$ cat src/rtl/memory_access_unit_if.sv
// External memory bus between the memory access unit (master) and the memory (slave).
interface memory_access_unit_if;
    logic [31:0] bus_addr;
    logic [31:0] bus_wdata;
    logic [3:0]  bus_be;
    logic        bus_we;
    logic        bus_req;
    logic [31:0] bus_rdata;
    logic        bus_ack;

    modport master (
        output bus_addr, bus_wdata, bus_be, bus_we, bus_req,
        input  bus_rdata, bus_ack
    );

    modport slave (
        input  bus_addr, bus_wdata, bus_be, bus_we, bus_req,
        output bus_rdata, bus_ack
    );
endinterface

$ cat src/rtl/memory_access_unit.sv
// Runs one external bus transaction per request: byte/half/word loads and stores with
// little-endian lanes, alignment checks, wait states and a bounded ack timeout.
module memory_access_unit #(
    parameter int unsigned TIMEOUT = 16
) (
    input  logic                  clk,
    input  logic                  rst,
    input  logic [31:0]           mem_address,
    input  logic [31:0]           wdata,
    input  logic                  start,
    input  logic                  write,
    input  logic [1:0]            size,
    input  logic                  signed_load,
    memory_access_unit_if.master  bus,
    output logic [31:0]           rdata,
    output logic                  done,
    output logic                  abort,
    output logic                  busy
);
    localparam logic [0:0] S_IDLE   = 1'b0;
    localparam logic [0:0] S_ACCESS = 1'b1;
    localparam logic [7:0] CNT_LAST = 8'(TIMEOUT - 1);

    logic [0:0]  state_q, state_d;
    logic [7:0]  cnt_q, cnt_d;
    logic [1:0]  addr_lo_q, addr_lo_d;
    logic [1:0]  size_q, size_d;
    logic        signed_q, signed_d;
    logic [31:0] bus_addr_q, bus_addr_d;
    logic [31:0] bus_wdata_q, bus_wdata_d;
    logic [3:0]  bus_be_q, bus_be_d;
    logic        bus_we_q, bus_we_d;
    logic        bus_req_q, bus_req_d;
    logic [31:0] rdata_q, rdata_d;
    logic        done_q, done_d;
    logic        abort_q, abort_d;
    logic        busy_q, busy_d;
    logic        misaligned;

    function automatic logic [3:0] lane_enables(input logic [1:0] lo, input logic [1:0] sz);
        case (sz)
            2'b00:   lane_enables = 4'b0001 << lo;
            2'b01:   lane_enables = lo[1] ? 4'b1100 : 4'b0011;
            default: lane_enables = 4'b1111;
        endcase
    endfunction

    function automatic logic [31:0] lane_data(input logic [31:0] d, input logic [1:0] sz);
        case (sz)
            2'b00:   lane_data = {4{d[7:0]}};
            2'b01:   lane_data = {2{d[15:0]}};
            default: lane_data = d;
        endcase
    endfunction

    // Shift the addressed lane down to bit 0, then truncate and extend to the access size.
    function automatic logic [31:0] load_align(input logic [31:0] d, input logic [1:0] lo,
                                               input logic [1:0] sz, input logic sgn);
        logic [31:0] s;
        s = d >> {lo, 3'b000};
        case (sz)
            2'b00:   load_align = {{24{sgn & s[7]}}, s[7:0]};
            2'b01:   load_align = {{16{sgn & s[15]}}, s[15:0]};
            default: load_align = s;
        endcase
    endfunction

    always_comb begin
        misaligned = (size == 2'b11) ||
                     (size == 2'b01 && mem_address[0]) ||
                     (size == 2'b10 && mem_address[1:0] != 2'b00);
    end

    always_comb begin
        state_d     = state_q;
        cnt_d       = cnt_q;
        addr_lo_d   = addr_lo_q;
        size_d      = size_q;
        signed_d    = signed_q;
        bus_addr_d  = bus_addr_q;
        bus_wdata_d = bus_wdata_q;
        bus_be_d    = bus_be_q;
        bus_we_d    = bus_we_q;
        bus_req_d   = bus_req_q;
        rdata_d     = rdata_q;
        done_d      = 1'b0;
        abort_d     = 1'b0;
        busy_d      = busy_q;

        case (state_q)
            S_IDLE: begin
                if (start) begin
                    addr_lo_d = mem_address[1:0];
                    size_d    = size;
                    signed_d  = signed_load;
                    if (misaligned) begin
                        abort_d = 1'b1;
                    end else begin
                        state_d     = S_ACCESS;
                        cnt_d       = 8'd0;
                        bus_addr_d  = {mem_address[31:2], 2'b00};
                        bus_be_d    = lane_enables(mem_address[1:0], size);
                        bus_wdata_d = write ? lane_data(wdata, size) : 32'd0;
                        bus_we_d    = write;
                        bus_req_d   = 1'b1;
                        busy_d      = 1'b1;
                    end
                end
            end
            default: begin
                if (bus.bus_ack) begin
                    if (!bus_we_q)
                        rdata_d = load_align(bus.bus_rdata, addr_lo_q, size_q, signed_q);
                    state_d   = S_IDLE;
                    bus_req_d = 1'b0;
                    bus_we_d  = 1'b0;
                    bus_be_d  = 4'b0000;
                    busy_d    = 1'b0;
                    done_d    = 1'b1;
                end else if (cnt_q == CNT_LAST) begin
                    state_d   = S_IDLE;
                    bus_req_d = 1'b0;
                    bus_we_d  = 1'b0;
                    bus_be_d  = 4'b0000;
                    busy_d    = 1'b0;
                    abort_d   = 1'b1;
                end else begin
                    cnt_d = cnt_q + 8'd1;
                end
            end
        endcase
    end

    always_ff @(posedge clk or posedge rst) begin
        if (rst) begin
            state_q     <= S_IDLE;
            cnt_q       <= 8'd0;
            addr_lo_q   <= 2'b00;
            size_q      <= 2'b00;
            signed_q    <= 1'b0;
            bus_addr_q  <= 32'd0;
            bus_wdata_q <= 32'd0;
            bus_be_q    <= 4'b0000;
            bus_we_q    <= 1'b0;
            bus_req_q   <= 1'b0;
            rdata_q     <= 32'd0;
            done_q      <= 1'b0;
            abort_q     <= 1'b0;
            busy_q      <= 1'b0;
        end else begin
            state_q     <= state_d;
            cnt_q       <= cnt_d;
            addr_lo_q   <= addr_lo_d;
            size_q      <= size_d;
            signed_q    <= signed_d;
            bus_addr_q  <= bus_addr_d;
            bus_wdata_q <= bus_wdata_d;
            bus_be_q    <= bus_be_d;
            bus_we_q    <= bus_we_d;
            bus_req_q   <= bus_req_d;
            rdata_q     <= rdata_d;
            done_q      <= done_d;
            abort_q     <= abort_d;
            busy_q      <= busy_d;
        end
    end

    assign bus.bus_addr  = bus_addr_q;
    assign bus.bus_wdata = bus_wdata_q;
    assign bus.bus_be    = bus_be_q;
    assign bus.bus_we    = bus_we_q;
    assign bus.bus_req   = bus_req_q;
    assign rdata         = rdata_q;
    assign done          = done_q;
    assign abort         = abort_q;
    assign busy          = busy_q;
endmodule

$ cat src/flat_wrapper.sv
// flat-port wrapper written by rule: the top's interface ports become plain ports
module memory_access_unit_flat 
#(
    parameter int unsigned TIMEOUT = 16
)
  (clk, rst, mem_address, wdata, start, write, size, signed_load, rdata, done, abort, busy, bus_bus_addr, bus_bus_wdata, bus_bus_be, bus_bus_we, bus_bus_req, bus_bus_rdata, bus_bus_ack);
  memory_access_unit_if bus_i ();
  input  logic clk;
  input  logic rst;
  input  logic [31:0] mem_address;
  input  logic [31:0] wdata;
  input  logic start;
  input  logic write;
  input  logic [1:0] size;
  input  logic signed_load;
  output logic [31:0] rdata;
  output logic done;
  output logic abort;
  output logic busy;
  output wire logic [$bits(bus_i.bus_addr)-1:0] bus_bus_addr;
  output wire logic [$bits(bus_i.bus_wdata)-1:0] bus_bus_wdata;
  output wire logic [$bits(bus_i.bus_be)-1:0] bus_bus_be;
  output wire logic [$bits(bus_i.bus_we)-1:0] bus_bus_we;
  output wire logic [$bits(bus_i.bus_req)-1:0] bus_bus_req;
  input wire logic [$bits(bus_i.bus_rdata)-1:0] bus_bus_rdata;
  input wire logic [$bits(bus_i.bus_ack)-1:0] bus_bus_ack;
  assign bus_bus_addr = bus_i.bus_addr;
  assign bus_bus_wdata = bus_i.bus_wdata;
  assign bus_bus_be = bus_i.bus_be;
  assign bus_bus_we = bus_i.bus_we;
  assign bus_bus_req = bus_i.bus_req;
  assign bus_i.bus_rdata = bus_bus_rdata;
  assign bus_i.bus_ack = bus_bus_ack;
  memory_access_unit #(.TIMEOUT(TIMEOUT)) u_core (.clk(clk), .rst(rst), .mem_address(mem_address), .wdata(wdata), .start(start), .write(write), .size(size), .signed_load(signed_load), .bus(bus_i), .rdata(rdata), .done(done), .abort(abort), .busy(busy));
endmodule
$ cat config.mk
export PLATFORM = ihp-sg13g2
export DESIGN_NAME = memory_access_unit_flat
export DESIGN_NICKNAME = d
export VERILOG_FILES = /design/src/rtl/memory_access_unit_if.sv /design/src/rtl/memory_access_unit.sv /design/src/flat_wrapper.sv
export SDC_FILE = /design/constraint.sdc
export NUM_CORES = 1
export LEC_CHECK = 0
export ABC_CLOCK_PERIOD_IN_PS = 3200
export BUFFER_PORTS_ARGS = -buffer_cell sg13g2_buf_2
export CAP_MARGIN = 5
export CORE_UTILIZATION = 52
export DETAILED_ROUTE_END_ITERATION = 6
export PLACE_DENSITY = 0.86
export SYNTH_ARGS = -nofsm -noshare
export SYNTH_HDL_FRONTEND = slang
export SYNTH_SLANG_ARGS = --single-unit
$ cat constraint.sdc
create_clock -name clk -period 3.2 [get_ports clk]
set_input_delay 0.32 -clock clk [delete_from_list [all_inputs] [get_ports clk]]
set_output_delay 0.32 -clock clk [all_outputs]
set_load 0.01 [all_outputs]
==> results.md, run 1 <==
- 0.108 — total global-route track usage
- finished, violations left — run status
- 19.3 um2 — Syn Area/Cell
- 0.144 ns — tightest hold margin
- 0 — XOR/XNOR Fraction of Synth Area
- 0.37 ns — source-to-sink clock delay at the later pin of the worst-skew pair
- 0 — number of nets with antenna violations after routing
- 547 — synthesized instance count
- 1 — number of max-fanout violations in the final report
- 8 — worst-path fanout max
- 5 — H-tree depth reported by CTS
- 0.02 ns — clock-pin slew on the worst setup and hold paths
- flop — critical path endpoint category
- sg13g2_dfrbpq_1 — Top FF cell, synth
- 5 — detailed-router iteration count before antenna repair
- 0.468 — Reg power frac
- 5269 — via count of the first global-routing pass
- 0.817 — headroom to the max-slew limit
- 0.540 — global placer's final weighted congestion
- 0 ns — setup total negative slack
- 0.358 — clock share of power
- 3.44 ns — endpoint required time on the critical path
- done — clock tree from TritonCTS
- 415 mW/mm2 — power density relative to cell area
- 0 — final max-slew violation count
- 0 — Maximum Capacitance Violations
- 206 — number of buffers inserted by port buffering
- 651 MHz — FMAX
- 5.77 mW — overall power after layout
- 0.00404 mm2 — Multi-input gate area
- sg13g2_dfrbpq_1 — biggest area consumer among synthesized cells
- 0 — count of unresolved DRC violations after routing
- 0 — Overflow after GRT
- no — unrepaired setup endpoints after global routing
- 0.116 — synthesized-area fraction occupied by and/or/nand/nor cells
- 0.701 — utilization after layout
- 3 — maximum buffer depth of the clock tree
- sg13g2_dfrbpq_1 — most numerous cell in the Yosys netlist
- 38200 um — global-route wire length before repair
- 0.317 — layout cell share with drive strength beyond 1
- 493 nW — static leakage
- 0.0199 mm2 — placeable core area
- 30.5 um — final routed wire length divided by cell count
- 0 — count of inserted tapcells
- 49 — number of buffers created by CTS
- 20000 um — dpl hpwl
- 0.00684 V — maximum VDD drop
- 0 — number of antenna violations at the first check in global routing
- 0 — # resized after CTS
- 17 — maximum number of pins on one net before global-route repair
- 0.533 — starting density of the core
- sg13g2_dfrbpq_1 54%, sg13g2_mux2_1 16%, sg13g2_nand3_1 4.3%, sg13g2_o21ai_1 4.1%, sg13g2_a22oi_1 2.6% — ranking of synthesized cells by area
- 31 — number of distinct library cells after synthesis
- 25500 um — total wire length
- 178 um — vertical die dimension
- 37 — Row Count
- 0.0316 mm2 — floorplan die area
- sg13g2_buf_8 — root buf cell
- 0.537 — area share of the largest cell type after synthesis
- 1.54 ns — final critical delay including setup and external delays
- 0.458 ns — pin slew with the least headroom to its limit
- primary input to flop — type of the worst setup path
- 0 — antenna diode count
- 0.480 — post-route clock period utilization
- 0.0983 — Compound-Gate Fraction of Synth Area
- 878 — total of fill cells in the finished design
- 1 — number of warnings issued by yosys
- 5171 — vias
- 0 — final hold violations
- 0.0169 ns — post-route clock skew
- 0 — hold buffer count at CTS
- 178 um — overall die width
- 0 — Final setup violation count
- 116 — clock sinks
- 116 x sg13g2_dfrbpq_1, 96 x sg13g2_mux2_1, 50 x sg13g2_nand3_1 — top cells by instance count after synthesis
- primary input to flop — path class of the lowest-slack min-delay path
- 0.537 — portion of the post-synthesis area used by sequential elements
- 0.168 — multiplexer fraction of the synthesized cell area
- 0.216 — proportion of total power due to net switching
- primary input — startpoint type of the worst setup path
- 1.25 mW — switching pwr
- 1.78 ns — Arrival @ worst endpoint
- multiplexers — combinational family with the most area after synthesis
- 31.6% — synthesis-to-layout area growth
- 0.00568 mm2 — area taken by flip-flops and latches
- 0.174 — fraction of power consumed by combinational cells
- 116 — register bit total from synthesis
- 6.19 — drt via density
- 0 — Post CTS Setup Buffer Count
- max-fanout violations — failing checks
- 405 — drt initial violations
- 209 — boundary pin count
- 0.0106 mm2 — area of the mapped netlist
- 4.53 mW — internal power of the cells
- 929 — net total in the final layout
## layer usage
metal	vias to the layer above	wire (um)	part of all wire	track usage
Metal1	2549	-	-	-
Metal2	2433	14300	0.56	0.294
Metal3	189	9970	0.39	0.150
Metal4	0	1240	0.049	0.00417
Metal5	-	0	0	0
## worst max-delay path, cell delays in order
cell and delay (ns):
sg13g2_buf_2 0.08, sg13g2_buf_1 0.13, sg13g2_a21oi_1 0.11, sg13g2_o21ai_1 0.39
sg13g2_buf_1 0.28, sg13g2_buf_1 0.25, sg13g2_mux2_1 0.21
## cell usage in the layout (no fill, tap or decap), drive strengths merged
cell | Yosys | routed
a22oi | 25 | 25
and2 | 11 | 11
nor2b | 11 | 11
nand4 | 2 | 2
nand2b | 3 | 3
dfrbpq | 116 | 116
a21oi | 19 | 19
tielo | 1 | 2
mux4 | 1 | 1
nor2 | 13 | 13
nand2 | 27 | 27
a21o | 8 | 8
and4 | 1 | 1
a221oi | 3 | 3
buf | 45 | 320
or3 | 2 | 2
or2 | 8 | 8
inv | 50 | 62
o21ai | 48 | 48
nor4 | 2 | 2
nand3 | 50 | 50
mux2 | 96 | 96
nor3 | 3 | 3
nand3b | 2 | 2
## per-stage QoR
step	worst slack (ns)	std cells	instance area, um2
floorplan	0.683	548	10600
global placement	1.37	774	12400
detailed placement	1.28	774	12400
CTS	1.65	835	13900
global route	1.55	835	13900
finish	1.66	835	13900
## final timing paths
check,startpoint,to,slack (ns),cells past startpoint
max,mem_address[0],u_core.bus.bus_addr[23],1.66,7
min in group asynchronous,rst,u_core.bus.bus_wdata[31],0.41,3
min,mem_address[16],u_core.bus.bus_addr[16],0.14,2
min reg2reg,u_core.rdata[14],u_core.rdata[14],0.30,2
max reg2reg,u_core.state_q,u_core.bus.bus_wdata[1],1.67,8
max in group asynchronous,rst,u_core.bus.bus_wdata[3],2.18,5
## kinds of logic after synthesis
logic type | Yosys count
mux | 97
compound gates | 103
other cells | 1
simple gates | 135
buf+inv | 95
flops | 116
## flip-flops by register name, summed over array words and instances, names as in the netlist, 2 cells and up
name and cells:
u_core.size_q 2, u_core.cnt_q 8, u_core.bus.bus_wdata 32, u_core.rdata 32, u_core.bus.bus_be 4, u_core.bus.bus_addr 30
u_core.addr_lo_q 2
## power by group through the flow
stage	clock, mW	sequential (mW)	combinational (mW)
floorplan	0	2.75	0.472
global placement	0	2.70	0.975
detailed placement	0	2.71	1.00
CTS	2.07	2.71	1.01
global route	2.16	2.74	1.10
finish	2.07	2.70	1.00
## final cells by class
class	count	area share
clock buffers	49	0.108
repair buffers	271	0.168
tie cells	2	0.00104
flip-flops and latches	116	0.408
inverters	50	0.0197
multi-input cells	335	0.290
clock inverters	12	0.00469
(Power assumes the default switching activity.)
==> run 2: changes to the inputs <==
--- a/config.mk
+++ b/config.mk
@@ -5,7 +5,7 @@
 export SDC_FILE = /design/constraint.sdc
 export NUM_CORES = 1
 export LEC_CHECK = 0
-export ABC_CLOCK_PERIOD_IN_PS = 3200
+export ABC_CLOCK_PERIOD_IN_PS = 1550
 export BUFFER_PORTS_ARGS = -buffer_cell sg13g2_buf_2
 export CAP_MARGIN = 5
 export CORE_UTILIZATION = 52
==> constraint.sdc (replaced) <==
create_clock -name clk -period 1.55 [get_ports clk]
set_input_delay 0.155 -clock clk [delete_from_list [all_inputs] [get_ports clk]]
set_output_delay 0.155 -clock clk [all_outputs]
set_load 0.01 [all_outputs]
==> run 2 against run 1 <==
The run still ends with max-fanout violations unresolved; register-to-register slack got worse by 1.4 ns; critical path depth decreased by 1; via count increased by 5.7%; worst hold slack got worse by 0.12 ns; combinational power increased by 120%; die area unchanged; design area increased by 4.4%; sequential share of layout area decreased by 1.7 points; clock power increased by 110%; critical endpoint is now u_core.rdata[9]; highest routed layer is now Metal5.
==> results.md, run 2 (synthesis gave the netlist of run 1 again) <==
- 41200 um — global-route wire length before repair, was 38200 um
- 0.540 — global placer's final weighted congestion, about the same
- done — clock tree from TritonCTS, unchanged
- 0 — number of antenna violations at the first check in global routing, unchanged
- 116 — clock sinks, unchanged
- 5465 — vias, was 5171
- sg13g2_buf_8 — root buf cell, unchanged
- 3 — maximum buffer depth of the clock tree, unchanged
- 0 — final hold violations, unchanged
- 0.155 — Metal3 Track Usage GR, was 0.150
- 0.118 — total global-route track usage, was 0.108
- 0.0205 V — maximum VDD drop, was 0.00684 V
- 34 — hold buffer count at CTS, was 0
- 0 ns — setup total negative slack, unchanged
- 0 — final max-slew violation count, unchanged
- 5 — H-tree depth reported by CTS, unchanged
- 20400 um — dpl hpwl, was 20000 um
- 31.5 um — final routed wire length divided by cell count, was 30.5 um
- max-fanout violations — failing checks, unchanged
- flop to flop — type of the worst setup path, was primary input to flop
- 0.309 — layout cell share with drive strength beyond 1, was 0.317
- 211 x sg13g2_buf_2, 116 x sg13g2_dfrbpq_1, 96 x sg13g2_mux2_1 — most frequent cells in the layout, was 206 x sg13g2_buf_2, 116 x sg13g2_dfrbpq_1, 96 x sg13g2_mux2_1
- 49 — number of buffers created by CTS, unchanged
- 0.0124 mm2 — placed instance area, about the same
- Metal2 — most used routing layer, unchanged
- 2.65 mW — switching pwr, was 1.25 mW
- 1.78 ns — endpoint required time on the critical path, was 3.44 ns
- 0 — Post CTS Setup Buffer Count, unchanged
- 37.4% — synthesis-to-layout area growth, was 31.6%
- 0 — # resized after CTS, unchanged
- 37 — Row Count, unchanged
- u_core.addr_lo_q[0] — worst setup path start, was mem_address[0]
- 0 — Maximum Capacitance Violations, unchanged
- 1.27 ns — final critical delay including setup and external delays
- 178 um — vertical die dimension, unchanged
- 27600 um — total wire length, was 25500 um
- wdata[2] — beginning of the worst hold path, was mem_address[16]
- 970 — net total in the final layout, was 929
- primary input to flop — path class of the lowest-slack min-delay path, unchanged
- 0.220 — proportion of total power due to net switching, was 0.216
- 5436 — via count of the first global-routing pass, was 5269
- 0.00778 ns — post-route clock skew, was 0.0169 ns
- 0.464 — Reg power frac, was 0.468
- 17 — maximum number of pins on one net before global-route repair, unchanged
- no — unrepaired setup endpoints after global routing, unchanged
- 0.0199 mm2 — placeable core area, unchanged
- 0 — Final setup violation count, unchanged
- 787 MHz — FMAX
- 1.50 ns — Arrival @ worst endpoint, was 1.78 ns
- flop — critical path endpoint category, unchanged
- 828 mW/mm2 — power density relative to cell area, was 415 mW/mm2
- 481 nW — static leakage, was 493 nW
- 0.732 — utilization after layout, was 0.701
- flop — startpoint type of the worst setup path, was primary input
- 0 — count of unresolved DRC violations after routing, unchanged
- 0 — antenna diode count, unchanged
- 9.39 mW — internal power of the cells, was 4.53 mW
- 0.0217 ns — tightest hold margin, was 0.144 ns
- 0 — number of nets with antenna violations after routing, unchanged
- 0.533 — starting density of the core, unchanged
- 0.188 ns — pre-CTS setup slack, was 1.28 ns
- 0 — count of inserted tapcells, unchanged
- 4 — detailed-router iteration count before antenna repair, was 5
- 0.181 — fraction of power consumed by combinational cells, was 0.174
- 0.356 — clock share of power, was 0.358
- finished, violations left — run status, unchanged
- sg13g2_buf_2 — most common cell after layout, fill and taps aside, unchanged
- 0.0145 mm2 — final std cell area, no fill, was 0.0139 mm2
- 0.471 ns — pin slew with the least headroom to its limit, was 0.458 ns
- 178 um — overall die width, unchanged
- 0.279 ns — final setup margin, was 1.66 ns
- 0.0316 mm2 — floorplan die area, unchanged
- 0.333 — Metal2 global-route usage, was 0.294
- 8 — worst-path fanout max, unchanged
- 771 — total of fill cells in the finished design, was 878
- 6.24 — drt via density, was 6.19
- 0.02 ns — clock-pin slew on the worst setup and hold paths, about the same
- 206 — number of buffers inserted by port buffering, unchanged
- 0 — Overflow after GRT, unchanged
- u_core.addr_lo_q[0] — Reg2Reg Launch Point, was u_core.state_q
- 0.820 — post-route clock period utilization
- 209 — boundary pin count, unchanged
- 0.36 ns — source-to-sink clock delay at the later pin of the worst-skew pair, was 0.37 ns
- 1 — number of max-fanout violations in the final report, unchanged
- 0.00503 — Metal4 GRT Util, was 0.00417
- 432 — drt initial violations, was 405
- 0.812 — headroom to the max-slew limit, was 0.817
==> run 2: area by class of cell <==
class / instances / area [um2] / share of cell area
flip-flops and latches: 116 / 5680 / 0.391
multi-input cells: 335 / 4040 / 0.278
repair buffers: 312 / 2960 / 0.203
clock buffers: 49 / 1500 / 0.103
inverters: 50 / 276 / 0.0190
clock inverters: 12 / 65.3 / 0.00449
tie cells: 2 / 14.5 / 0.000998
==> run 2: power groups by stage <==
stage          clock network [mW]  registers, mW  logic, mW
6_report                     4.28           5.58       2.17
5_1_grt                      4.47           5.65       2.37
4_1_cts                      4.29           5.57       2.18
3_5_place_dp                    0           5.59       2.09
3_3_place_gp                    0           5.56       2.02
2_1_floorplan                   0           5.67      0.974
==> run 2: final timing paths <==
path,to,slack (ns),cells after the start
max,u_core.rdata[9],0.28,6
min,u_core.bus.bus_wdata[2],0.02,3
max reg2reg,u_core.rdata[9],0.28,6
min reg2reg,u_core.rdata[12],0.30,2
max in group asynchronous,u_core.bus.bus_wdata[1],0.86,5
min in group asynchronous,u_core.bus.bus_wdata[12],0.20,3
==> run 2: worst max-delay path, cell delays in order (launching register included) <==
cell             delay [ns]
sg13g2_dfrbpq_1        0.26
sg13g2_buf_2           0.18
sg13g2_buf_1           0.20
sg13g2_mux2_1          0.20
sg13g2_a22oi_1         0.14
sg13g2_or2_1           0.11
sg13g2_a22oi_1         0.05
==> run 2: per-layer routing <==
metal	vias to the layer above	wire length (um)
Metal4	8	1720
Metal2	2572	15300
Metal3	246	10500
Metal5	-	49
Metal1	2639	-
==> run 2: through the flow <==
stage / std cells / power (mW)
finish: 876 / 12.0
detailed placement: 781 / 7.68
global route: 876 / 12.5
CTS: 876 / 12.0
global placement: 780 / 7.58
floorplan: 548 / 6.64
